===== src/rtl/lich_pkg.sv =====
// lich_pkg: shared mode enum, BCD constants and BCD helpers for the calendar counter
package lich_pkg;
   typedef enum logic [1:0] {CHAY, CHINH_NGAY, CHINH_THANG, CHINH_NAM} che_do_t;
   localparam logic [7:0] BCD_01 = 8'h01;
   localparam logic [7:0] BCD_12 = 8'h12;
   localparam logic [7:0] BCD_99 = 8'h99;
   function automatic logic [7:0] bcd_tang(input logic [7:0] x);
      return x == BCD_99 ? 8'h00 :
             x[3:0] == 4'd9 ? {x[7:4] + 4'd1, 4'd0} : {x[7:4], x[3:0] + 4'd1};
   endfunction
   // divisible by 4: even tens with units 0/4/8, odd tens with units 2/6
   function automatic logic la_nam_nhuan(input logic [7:0] x);
      return x[4] ? (x[3:0] == 4'd2 || x[3:0] == 4'd6) :
                    (x[3:0] == 4'd0 || x[3:0] == 4'd4 || x[3:0] == 4'd8);
   endfunction
endpackage


===== src/rtl/ngay_toi_da.sv =====
// ngay_toi_da: number of days in a BCD month, given the leap-year flag
module ngay_toi_da (
   input  logic [7:0] thang,
   input  logic       nhuan,
   output logic [7:0] max_day
);
   always_comb
      max_day = thang == 8'h02 ? (nhuan ? 8'h29 : 8'h28) :
                (thang == 8'h04 || thang == 8'h06 || thang == 8'h09 || thang == 8'h11) ? 8'h30 : 8'h31;
endmodule


===== src/rtl/dem_ngay_thang_nam.sv =====
// dem_ngay_thang_nam: BCD day/month/year calendar with a button-driven set mode.
// Macro CENTURY_EN adds the century register the_ky and the full Gregorian leap rule.
module dem_ngay_thang_nam
   import lich_pkg::*;
#(
   parameter logic [7:0] NGAY_RESET  = 8'h01,
   parameter logic [7:0] THANG_RESET = 8'h01,
   parameter logic [7:0] NAM_RESET   = 8'h00
`ifdef CENTURY_EN
   , parameter logic [7:0] THE_KY_RESET = 8'h20
`endif
) (
   input  logic       clk,
   input  logic       rst,
   input  logic       tang_ngay,
   input  logic       nut_chon,
   input  logic       nut_tang,
   output logic [7:0] ngay,
   output logic [7:0] thang,
   output logic [7:0] nam,
   output logic [1:0] che_do
`ifdef CENTURY_EN
   , output logic [7:0] the_ky
`endif
);
   che_do_t st;
   logic [7:0] thang_moi, nam_moi, max_day, max_moi;
   logic nhuan, nhuan_moi;
   assign che_do = st;
   // candidate month/year after a set-mode increment, used for the day clamp
   always_comb begin
      thang_moi = st == CHINH_THANG ? (thang == BCD_12 ? BCD_01 : bcd_tang(thang)) : thang;
      nam_moi   = st == CHINH_NAM ? bcd_tang(nam) : nam;
`ifdef CENTURY_EN
      nhuan     = la_nam_nhuan(nam == 8'h00 ? the_ky : nam);
      nhuan_moi = la_nam_nhuan(nam_moi == 8'h00 ? the_ky : nam_moi);
`else
      nhuan     = la_nam_nhuan(nam);
      nhuan_moi = la_nam_nhuan(nam_moi);
`endif
   end
   ngay_toi_da u_max     (.thang(thang),     .nhuan(nhuan),     .max_day(max_day));
   ngay_toi_da u_max_moi (.thang(thang_moi), .nhuan(nhuan_moi), .max_day(max_moi));
   always_ff @(posedge clk or posedge rst)
      if (rst) begin
         st    <= CHAY;
         ngay  <= NGAY_RESET;
         thang <= THANG_RESET;
         nam   <= NAM_RESET;
`ifdef CENTURY_EN
         the_ky <= THE_KY_RESET;
`endif
      end else begin
         if (nut_chon)
            st <= che_do_t'(st + 2'd1);
         if (st == CHAY && tang_ngay) begin
            if (ngay < max_day)
               ngay <= bcd_tang(ngay);
            else begin
               ngay  <= BCD_01;
               thang <= thang == BCD_12 ? BCD_01 : bcd_tang(thang);
               if (thang == BCD_12) begin
                  nam <= bcd_tang(nam);
`ifdef CENTURY_EN
                  if (nam == BCD_99)
                     the_ky <= bcd_tang(the_ky);
`endif
               end
            end
         end else if (st != CHAY && nut_tang && !nut_chon) begin
            if (st == CHINH_NGAY)
               ngay <= ngay >= max_day ? BCD_01 : bcd_tang(ngay);
            else begin
               thang <= thang_moi;
               nam   <= nam_moi;
               ngay  <= ngay > max_moi ? max_moi : ngay;
            end
         end
      end
endmodule


===== config.mk =====
export PLATFORM = asap7
export DESIGN_NAME = dem_ngay_thang_nam
export DESIGN_NICKNAME = d
export VERILOG_FILES = /design/src/rtl/lich_pkg.sv /design/src/rtl/ngay_toi_da.sv /design/src/rtl/dem_ngay_thang_nam.sv
export SDC_FILE = /design/constraint.sdc
export NUM_CORES = 1
export LEC_CHECK = 0
export ABC_AREA = 1
export BUFFER_PORTS_ARGS = -buffer_cell BUFx2_ASAP7_75t_R
export CORE_ASPECT_RATIO = 0.9
export CORE_UTILIZATION = 57
export CORNER = WC
export CTS_CLUSTER_DIAMETER = 5
export DETAILED_ROUTE_END_ITERATION = 8
export PLACE_DENSITY = 0.9
export SLEW_MARGIN = 20
export SYNTH_ARGS = -nofsm -noshare
export SYNTH_HDL_FRONTEND = slang
export SYNTH_SLANG_ARGS = --single-unit

===== constraint.sdc =====
# times in ps, capacitances in fF
create_clock -name clk -period 705 [get_ports clk]
set_input_delay 35.25 -clock clk [delete_from_list [all_inputs] [get_ports clk]]
set_output_delay 35.25 -clock clk [all_outputs]
set_load 2 [all_outputs]

==> results.txt, run 1 <==
The global-route wire length before repair came out at 1120 um. The initial cell density of the core came out at 0.586. The count of nets left with antenna violations once routing finished came out at 0. The netlist uses 33 different library cells. The max-slew violation count is 0. The critical path data arrival time is 701 ps. The depth of the CTS H-tree came out at 1. Synthesis inferred 24 register bits. The cell leakage power is 415 nW.

The HPWL after detailed placement is 565 um. The post-synthesis cell area came out at 37.8 um2. The clock slew at the register clock pins of the worst setup and hold paths is 71 ps. The highest achievable clock rate came out at 1530 MHz. The highest ir drop seen on vdd came out at 1.80 mV. The count of nets after finishing came out at 372.

During I/O placement, the number of pins put on the boundary was 31. The critical path is of the reg2reg type. The TritonCTS clock tree is built.

The required time of the worst setup path came out at 752 ps. For this design the ratio of total power to cell area is 7590 nW/um2. The final number of setup-violating endpoints is 0. Once the clock tree was built, the resizer swapped 0 gates to a different size. The number of antenna repair diodes came out at 0. The worst setup path is launched from a flop. The total global routing overflow came out at 0.

The total number of yosys warnings came out at 1. The final-layout fill cell count is 344. The routed length on M2 came out at 251 um. The share of final-layout standard cells stronger than drive strength 1 is 0.262.

The y dimension of the die is 9.73 um. The core area came out at 64.5 um2. The mean number of vias per cell came out at 6.42. The max capacitance violation total came out at 0. The number of setup buffers added after CTS is 0. The highest fanout seen on the critical path is 6.

Clock tree synthesis inserted a total of 3 buffers. The worst hold path belongs to the class in2async. Setup repair after global routing left no endpoint under its margin. The average wire per standard cell is 1.59 um.

The endpoint type of the worst setup path is a flop. The setup TNS after final layout came out at 0 ps. Entering global routing, the biggest net connects 17 pins. The worst slew margin relative to its limit came out at 0.285. The run finished with clean final reports. The worst clock skew is 8.82 ps. The transition at the pin with the smallest max-transition slack came out at 229 ps. The die outline width came out at 10.6 um. The number of cells traversed by the worst register-to-register path came out at 11. The library cell used as clock root buffer is BUFx2_ASAP7_75t_R. The total detailed-routing wirelength came out at 672 um.

The first routing iteration left 49 violations. The clock period minus final worst setup slack came out at 654 ps. The total via count in the routed design came out at 2711. The DRC violation count after routing came out at 0. Relative to the synthesized area, the layout overhead comes to 9.56%. In the synthesized netlist, the number of instances is 315. The count of standard-cell rows came out at 28. At the end of routability-driven placement, the weighted congestion stood at 0.604.

The clock reaches the later pin of the worst-skew pair after 77 ps. Dividing the final minimum period by the clock period gives 0.928. The number of hold-repair buffers added at the cts stage came out at 1. The top metal layer carrying routed signals is M5. The total global-route track usage is 0.0818. The M4 wire length is 72 um.

The TritonCTS sink count is 24. The average footprint of a synthesized cell came out at 0.120 um2. The die covers 103 um2. Summed over all nets, wire length on M3 after detailed routing comes to 333 um.

The longest clock path from root to sink contains 2 buffers. The first-pass iteration count of the detailed router is 3. The hold violation count in the final report came out at 0. The sequential cell area fraction in the yosys report is 0.241. The number of global-route vias before repair is 2502. The count of input and output buffers is 28. The total power of the final layout is 314 uW.
==> kinds of logic after synthesis <==
group                  share of synthesized area
AO/OA/AOI/OAI                              0.257
AND/OR/NAND/NOR                            0.322
other                                    0.00231
XOR/XNOR                                  0.0551
buffers and inverters                      0.123
flip-flops                                 0.241
==> worst paths after layout <==
check	start	end	slack, ps
max	thang[0]	ngay[0]	51
min reg2reg	ngay[1]	ngay[1]	99
min in group clk	nut_chon	che_do[1]	13
max in group asynchronous	rst	thang[5]	558
min	rst	che_do[1]	4
max reg2reg	thang[0]	ngay[0]	51
==> where the power goes <==
| part | switching [mW] | internal [mW] | total, mW |
|---|---|---|---|
| Combinational | 0.137 | 0.0915 | 0.229 |
| Clock | 0.0104 | 0.00399 | 0.0144 |
| Sequential | 0.0233 | 0.0480 | 0.0713 |
==> Yosys cell counts, drive strengths merged <==
cell type	count	area, um2
AND3	8	0.700
AND2	8	0.700
AND4	1	0.102
TIELO	1	0.0437
OR3	3	0.262
BUF	13	1.98
OA211	2	0.233
NOR2	55	5.04
NAND2	38	3.67
TIEHI	1	0.0437
NAND3	7	1.39
AO21	24	2.10
NOR3	2	0.321
INV	51	2.65
AO22	2	0.262
OA21	10	1.02
DFFASRHQN	24	9.10
XNOR2	1	0.160
OAI21	28	3.27
XOR2	12	1.92
AOI22	1	0.146
AOI21	23	2.68
==> routing by layer <==
layer	vias to the layer above	track usage
M4	20	0.0194
M1	1069	-
M7	-	0
M5	0	0.0184
M2	1469	0.198
M6	0	0
M3	153	0.161
==> final cells by class <==
type                    count  area (um2)  area share
tie cells                  26        1.14      0.0275
inverters                  51        2.65      0.0641
well taps                  56        1.63      0.0394
repair buffers             36        2.62      0.0634
clock buffers               3       0.219     0.00528
multi-input cells         225        24.0       0.579
flip-flops and latches     24        9.10       0.220
clock inverters             1      0.0729     0.00176
==> flip-flops by register name, indices dropped and copies added, names as in the netlist <==
name,cells
che_do,2
nam,8
ngay,6
thang,8
==> placed cells by master (no fill, tap or decap), drive strengths merged <==
master | synthesis | layout
INV | 51 | 52
DFFASRHQN | 24 | 24
XOR2 | 12 | 12
AND4 | 1 | 1
OAI21 | 28 | 28
BUF | 13 | 39
TIELO | 1 | 2
AOI22 | 1 | 1
NAND2 | 38 | 38
NOR3 | 2 | 2
OA211 | 2 | 2
AND3 | 8 | 8
NOR2 | 55 | 55
AOI21 | 23 | 23
TIEHI | 1 | 24
OA21 | 10 | 10
NAND3 | 7 | 7
OR3 | 3 | 3
AND2 | 8 | 8
XNOR2 | 1 | 1
AO21 | 24 | 24
AO22 | 2 | 2
==> per-stage QoR <==
stage,instance area (um2),instances,worst slack (ps),hold WS (ps),utilization
after global placement,41.1,417,71.1,85.8,0.637
after floorplan,38.9,339,120,54.1,-
after CTS,41.4,422,52.5,4.64,0.642
after detailed placement,41.1,417,56.4,86.4,0.637
after global routing,41.4,422,31.1,4.66,0.642
final,41.4,422,51.0,3.60,0.642
==> critical path, stage by stage, from the launching register on <==
cell	delay [ps]
DFFASRHQNx1_ASAP7_75t_R	165
NOR2x1_ASAP7_75t_R	86
NAND2x2_ASAP7_75t_R	57
AOI21x1_ASAP7_75t_R	34
OAI21x1_ASAP7_75t_R	45
NOR2x1_ASAP7_75t_R	43
NAND3x2_ASAP7_75t_R	42
NOR2x1_ASAP7_75t_R	26
OAI21x1_ASAP7_75t_R	27
AND2x2_ASAP7_75t_R	37
OAI21x1_ASAP7_75t_R	33
OAI21x1_ASAP7_75t_R	26
No activity file was read; power rests on OpenSTA's default activity.
==> run 2: changes to the inputs <==
Settings changed: CTS_BUF_LIST from default to BUFx4_ASAP7_75t_R BUFx8_ASAP7_75t_R, PLACE_DENSITY 0.9 to 0.86.
==> run 2 against run 1 <==
  * Clock power up 35%
  * Sequential share of layout area down 0.062 points
  * Critical path depth up 1
  * Total power up 1.3%
  * Clock-buffer cell count up 1
  * Combinational power about the same
==> results.txt, run 2 (synthesized netlist as in run 1, its figures left out) <==
The die outline width is 10.6 um (unchanged). The slowest stage of the critical path belongs to the cell DFFASRHQNx1_ASAP7_75t_R. The worst setup path is launched from a flop. The count of input and output buffers came out at 28 (unchanged). The worst-case clock buffer depth was 2 (unchanged).

The worst register-to-register path ends at thang[6]. The average wire per standard cell is 1.52 um (-4.2%). The clock period minus final worst setup slack is 648 ps (-6.21 ps). The pin count of the biggest net entering global routing came to 17 (unchanged). The total via count in the routed design was 2668 (-1.6%). The ratio of total power to cell area came out at 7670 nW/um2 (+1.0%). The transition at the pin with the smallest max-transition slack was 229 ps (+0.348 ps).

The y dimension of the die came out at 9.73 um (unchanged). The hold violation count in the final report came out at 0 (unchanged). The global routing stage identified its most utilized layer as M2. The count of boundary I/O pins is 31 (unchanged).

By startpoint and endpoint, the worst setup path is classified as reg2reg. The post-cts resize count is 0 (unchanged). The synthesis-to-finish area growth came out at 9.87%. The number of antenna repair diodes is 0 (unchanged). The share of final-layout standard cells stronger than drive strength 1 came to 0.260 (-0.00202). The startpoint identified for the worst register-to-register timing path is thang[3].

The worst hold path class is in2async. The highest ir drop seen on vdd is 1.89 mV (+4.7%). The run finished with clean final reports. The worst setup timing slack at the placement stage came out at 58.4 ps (+1.96 ps). The core area is 64.5 um2 (unchanged).

The final weighted congestion in routability-driven placement is 0.577 (-4.5%). The number of buffers inserted during clock tree synthesis came out at 3 (unchanged). On the critical path the largest part of the delay comes from simple AND/OR/NAND/NOR gates. The global-route M4 utilization is 0.0159 (-0.00357). The setup TNS after final layout is 0 ps (unchanged).

Setup repair after global routing left no endpoint under its margin. The M2 track demand over resource in global routing is 0.191 (-0.00713). The first-pass iteration count of the detailed router was 3 (unchanged).

The initial cell density of the core is 0.586 (unchanged). The die outline area is 103 um2 (unchanged). The max-slew violation count came to 0 (unchanged). The startpoint of the worst setup timing path is thang[3].

The worst slew margin relative to its limit came out at 0.284 (-0.00109). The DRC violation count after routing came out at 0 (unchanged). The depth of the CTS H-tree is 1 (unchanged). In this run the clock root is driven by a BUFx4_ASAP7_75t_R. The M4 wire length is 50 um (-31%). The buffer and inverter count on the worst path came out at 0 (unchanged). The endpoint type of the worst setup path is a flop. The M3 wire length came out at 318 um (-4.5%). The iteration-0 DRC count of the detailed router is 28 (-43%). The critical path ends at thang[6].

The TritonCTS clock tree is built. The slack of the worst reg-to-reg path is 57 ps (+6 ps). The commonest non-fill, non-tap cell in the layout is NOR2x1_ASAP7_75t_R. The largest registers in the layout are nam (8), thang (8), ngay (6). The insertion delay of the later-clocked pin in the worst-skew pair came out at 78 ps (about the same). The count of standard-cell rows is 28 (unchanged). The total global routing overflow came out at 0 (unchanged). The critical path goes through NAND2x1 > NOR2x1 > NOR2x1 > AOI21x1 > NOR2x1 > AO21x1 > AND2x2 > OAI21x1 > NAND2x2 > AO21x1 > NAND2x1 > OA21x2.

The required time of the worst setup path is 759 ps (+8 ps). The path length in cells of the critical path is 12 (+1). The critical path's largest stage delay is 153 ps (-13 ps). The mean number of vias per cell was 6.34 (-1.4%). The total detailed-routing wirelength is 642 um (-4.5%). The highest achievable clock rate was 1540 MHz (+0.96%). The final-layout fill cell count came out at 356 (+3.5%). The critical path data arrival time is 702 ps (about the same). The final number of setup-violating endpoints is 0 (unchanged). The final cell utilization of the core is 0.644 (+0.00181). The M3 usage is 0.157 (-0.00446). The residual antenna-violating net count after detailed routing came to 0 (unchanged). The final setup slack of the worst path is 57.2 ps (+6.21 ps). In the layout the commonest cells are NOR2x1_ASAP7_75t_R, INVx1_ASAP7_75t_R, BUFx2_ASAP7_75t_R. The clock slew at the register clock pins of the worst setup and hold paths came out at 40 ps (-30 ps). The cell leakage power was 418 nW (+0.74%).

The highest fanout seen on the critical path came out at 15 (+9). The TritonCTS sink count came to 24 (unchanged). The global-route wire length before repair was 1090 um (-2.8%). The half-perimeter wire length after placement is 534 um (-5.6%). The routed length on M2 is 260 um (+3.6%).

The max capacitance violation total came out at 0 (unchanged). Counting stages on the worst path, the most repeated cell is NOR2x1_ASAP7_75t_R. The count of nets after finishing came to 371 (-0.27%). The worst clock skew is 4.97 ps (-3.86 ps). The number of global-route vias before repair is 2449 (-2.1%). The number of cells traversed by the worst register-to-register path is 12 (+1). The total global-route track usage is 0.0789 (-0.00292). The final worst-path cycle share is 0.919 (-0.00881).
[run 2: stage by stage]
step           power, mW  cell area (um2)  hold slack (ps)  instances
6_report           0.319             41.5             9.58        421
5_1_grt            0.333             41.5             12.1        421
3_5_place_dp       0.300             41.0             86.7        416
2_1_floorplan      0.279             38.9             54.1        339
4_1_cts            0.320             41.5             7.88        421
3_3_place_gp       0.296             41.0             85.7        416
[run 2: worst min path at each step]
stage	start	endpoint	slack, ps	cells after the start
floorplan	nut_chon	che_do[1]	54	2
global placement	nut_chon	che_do[0]	86	2
detailed placement	nut_chon	che_do[0]	87	2
CTS	rst	ngay[3]	8	2
global route	rst	ngay[3]	12	2
finish	rst	ngay[3]	10	2
[run 2: area by class of cell]
cell class	instances	area, um2	share of cell area
Clock buffer	4	0.481	0.0116
Multi-Input combinational cell	225	24.0	0.577
Inverter	51	2.65	0.0639
Tie cell	26	1.14	0.0274
Sequential cell	24	9.10	0.219
Tap cell	56	1.63	0.0393
Timing Repair Buffer	35	2.55	0.0614
[run 2: power by group]
group | internal (mW) | switching [mW] | leakage [nW]
sequential | 0.0481 | 0.0238 | 56.6
clock | 0.00976 | 0.00968 | 8.25
combinational | 0.0912 | 0.136 | 353
[run 2: worst register-to-register path, stage by stage, from the launching register on]
cell and delay, ps:
DFFASRHQNx1_ASAP7_75t_R 153, NAND2x1_ASAP7_75t_R 50, NOR2x1_ASAP7_75t_R 42, NOR2x1_ASAP7_75t_R 30, AOI21x1_ASAP7_75t_R 23, NOR2x1_ASAP7_75t_R 18
AO21x1_ASAP7_75t_R 38, AND2x2_ASAP7_75t_R 33, OAI21x1_ASAP7_75t_R 36, NAND2x2_ASAP7_75t_R 27, AO21x1_ASAP7_75t_R 96, NAND2x1_ASAP7_75t_R 43
OA21x2_ASAP7_75t_R 38
[run 2: routing by layer]
layer,vias up,share of wire
M7,-,0
M6,0,0
M5,0,0.020
M4,15,0.078
M3,124,0.50
M2,1462,0.40
M1,1067,-
[run 2: repair_timing]
action | 4_1_cts | 5_1_grt
hold endpoints to repair | 2 | 0
hold buffers | 1 | 0
setup buffers | 0 | 0
==> run 3: changes to the inputs <==
Settings changed: CORE_UTILIZATION 57 to 55, PLACE_DENSITY 0.86 to 0.87.
Clock period 705 ps to 560 ps, I/O delays scaled along.
==> run 3 against run 2 <==
  * Critical endpoint unchanged
  * Die area increased by 2.9%
  * Maximum frequency increased by 13%
  * The flow now finishes with violations (setup timing)
  * First-iteration DRC count decreased by 21%
  * Largest cell class unchanged
  * Wire length increased by 23%
  * Final area increased by 12%
  * Clock power increased by 31%
==> results.txt, run 3 (synthesized netlist as in run 1, its figures left out) <==
The run finished, with violations left. The checks that failed: setup timing. The library cell used as clock root buffer is BUFx4_ASAP7_75t_R. In the layout the commonest cells are BUFx2_ASAP7_75t_R, NOR2x1_ASAP7_75t_R, INVx1_ASAP7_75t_R. The required time of the worst setup path is 616 ps (-143 ps). The clock slew at the register clock pins of the worst setup and hold paths is 43 ps (+2 ps). The average wire per standard cell is 1.68 um (+10%). The half-perimeter wire length after placement came out at 590 um (+11%).

The pin count of the biggest net entering global routing came out at 25 (+8). The routed length on M2 is 273 um (+5.0%). The ratio of total power to cell area is 9870 nW/um2 (+29%). The residual antenna-violating net count after detailed routing came out at 0 (unchanged).

The number of cells traversed by the worst register-to-register path came to 15 (+3). The max-slew violation count came out at 0 (unchanged). The first-pass iteration count of the detailed router was 2 (-1). The total detailed-routing wirelength was 791 um (+23%). The highest fanout seen on the critical path is 8 (-7).

The highest ir drop seen on vdd is 2.72 mV (+44%). The total global-route track usage came out at 0.0921 (+0.0132). The total placed instance area came out at 43.5 um2 (+6.0%). The TritonCTS sink count is 24 (unchanged). The cell leakage power came out at 520 nW (+24%). The global-route wire length before repair is 1280 um (+18%). The count of boundary I/O pins came out at 31 (unchanged). The clock period minus final worst setup slack came to 572 ps (-75.4 ps). The largest registers in the layout are nam (8), thang (8), ngay (6). The transition at the pin with the smallest max-transition slack came out at 120 ps (-109 ps). The worst hold slack is 12.5 ps (+2.96 ps).

The final cell utilization of the core came out at 0.707 (+0.0632). The die outline area came out at 106 um2 (+2.9%). The worst clock skew was 4.55 ps (-0.417 ps). The mean number of vias per cell is 6.41 (+1.2%). The top metal layer carrying routed signals is M5. The total area of sequential cells came out at 9.10 um2 (unchanged). The die outline width came out at 10.7 um (+1.5%). The final number of setup-violating endpoints is 8 (+8). The share of final-layout standard cells stronger than drive strength 1 came to 0.372 (+0.112).

The highest achievable clock rate came out at 1750 MHz (+13%). The final worst-path cycle share is 1.02 (+0.103). The area of the multi-input gates is 24.6 um2 (+2.4%). The number of global-route vias before repair came to 2801 (+14%). The summed area of non-filler cells in the final layout came out at 46.5 um2 (+12%). The startpoint type of the worst setup path is a flop.

The number of instances on the worst hold path is 4. The M3 wire length came to 429 um (+35%). The initial cell density of the core came to 0.575 (-0.0109). The number of buffers inserted during clock tree synthesis is 3 (unchanged). The insertion delay of the later-clocked pin in the worst-skew pair came out at 78 ps (about the same). The total global routing overflow is 0 (unchanged). The M4 wire length came out at 74 um (+48%). The count of input and output buffers is 28 (unchanged). Compared with the post-synthesis result, the final layout area differs by 22.9%. The DRC violation count after routing came to 0 (unchanged). The final setup slack of the worst path came to -12.5 ps (-69.6 ps). The worst slew margin relative to its limit is 0.626 (+0.342). The path class of the tightest hold or removal check is in2reg.

Leaving out fill and tap cells, the most frequent cell in the layout is BUFx2_ASAP7_75t_R. The depth of the CTS H-tree is 1 (unchanged). The number of cells in the finished layout apart from fillers came out at 470 (+12%). The setup TNS after final layout is -53.8 ps (-53.8 ps). The worst-case clock buffer depth came out at 2 (unchanged). The startpoint-to-endpoint class of the critical path is reg2reg. The final weighted congestion in routability-driven placement is 0.562 (-2.7%). The core area came to 65.7 um2 (+1.9%).

The number of antenna repair diodes came out at 0 (unchanged). The count of standard-cell rows is 28 (unchanged). The worst setup path is captured at a flop. Setup repair after global routing could not meet its margin everywhere.

The TritonCTS clock tree is built. The iteration-0 DRC count of the detailed router came to 22 (-21%). The total via count in the routed design is 3013 (+13%). The count of nets after finishing came out at 420 (+13%).

The max capacitance violation total is 0 (unchanged). The worst setup timing slack at the placement stage came out at -26.7 ps (-85.1 ps). The total power of the final layout is 459 uW (+44%). The y dimension of the die came out at 9.87 um (+1.4%). The hold violation count in the final report came to 0 (unchanged). The critical path data arrival time came out at 629 ps (-74 ps). The final-layout fill cell count is 333 (-6.5%).

The total instance count after detailed placement came to 443 (+6.5%).
==> run 3: changes by cell type in the layout (fill, tap and decap cells not counted) <==
cell	delta
NOR2x1_ASAP7_75t_R	-4
NOR2x2_ASAP7_75t_R	+4
BUFx2_ASAP7_75t_R	+30
INVx3_ASAP7_75t_R	+1
NAND2x1_ASAP7_75t_R	-6
BUFx6f_ASAP7_75t_R	+8
NAND2x2_ASAP7_75t_R	+6
INVx2_ASAP7_75t_R	-1
BUFx3_ASAP7_75t_R	+10
BUFx4f_ASAP7_75t_R	+1
==> run 3: per-layer routing <==
layer,GRT usage,vias up
M7,0,-
M2,0.217,1677
M1,-,1165
M6,0,0
M4,0.0175,15
M5,0.0162,0
M3,0.194,156
==> run 3: cell type report <==
type	count	share of cell area
clock buffer	4	0.0104
inverter	51	0.0574
multi-input combinational	225	0.529
tie	26	0.0245
timing repair buffer	84	0.148
sequential	24	0.196
tap	56	0.0351
==> run 3: path summary, 6_finish.rpt <==
path | startpoint | endpoint | slack (ps)
min in group asynchronous | rst | nam[6] | 17
worst max-delay path | thang[0] | thang[6] | -12
worst min register to register | ngay[1] | ngay[1] | 103
worst min-delay path | nut_chon | che_do[1] | 13
max in group asynchronous | rst | ngay[0] | 473
worst max register to register | thang[0] | thang[6] | -12
==> run 3: report_power, final <==
group / leakage, nW / switching (mW) / internal [mW] / total (mW)
sequential: 56.6 / 0.0203 / 0.0604 / 0.0808
combinational: 455 / 0.201 / 0.151 / 0.353
clock: 8.25 / 0.0131 / 0.0123 / 0.0254
total: 520 / 0.235 / 0.224 / 0.459
==> run 3: critical path: stages (launching register included) <==
cell	delay (ps)
DFFASRHQNx1_ASAP7_75t_R	101
BUFx6f_ASAP7_75t_R	45
INVx8_ASAP7_75t_R	15
NAND2x2_ASAP7_75t_R	21
NOR2x2_ASAP7_75t_R	28
NOR2x1_ASAP7_75t_R	25
AOI21x1_ASAP7_75t_R	26
NOR2x1_ASAP7_75t_R	20
AO21x1_ASAP7_75t_R	37
AND2x2_ASAP7_75t_R	33
OAI21x1_ASAP7_75t_R	31
NAND2x2_ASAP7_75t_R	23
AO21x1_ASAP7_75t_R	45
BUFx6f_ASAP7_75t_R	41
NAND2x1_ASAP7_75t_R	20
OA21x2_ASAP7_75t_R	33
==> run 3: repair_timing <==
item,CTS,global route
setup buffers,10,10
pin swaps,6,16
hold buffers,2,0
endpoints found under the hold margin,24,0
resized for setup,2,11
cloned,1,0
endpoints found under the setup margin,10,13
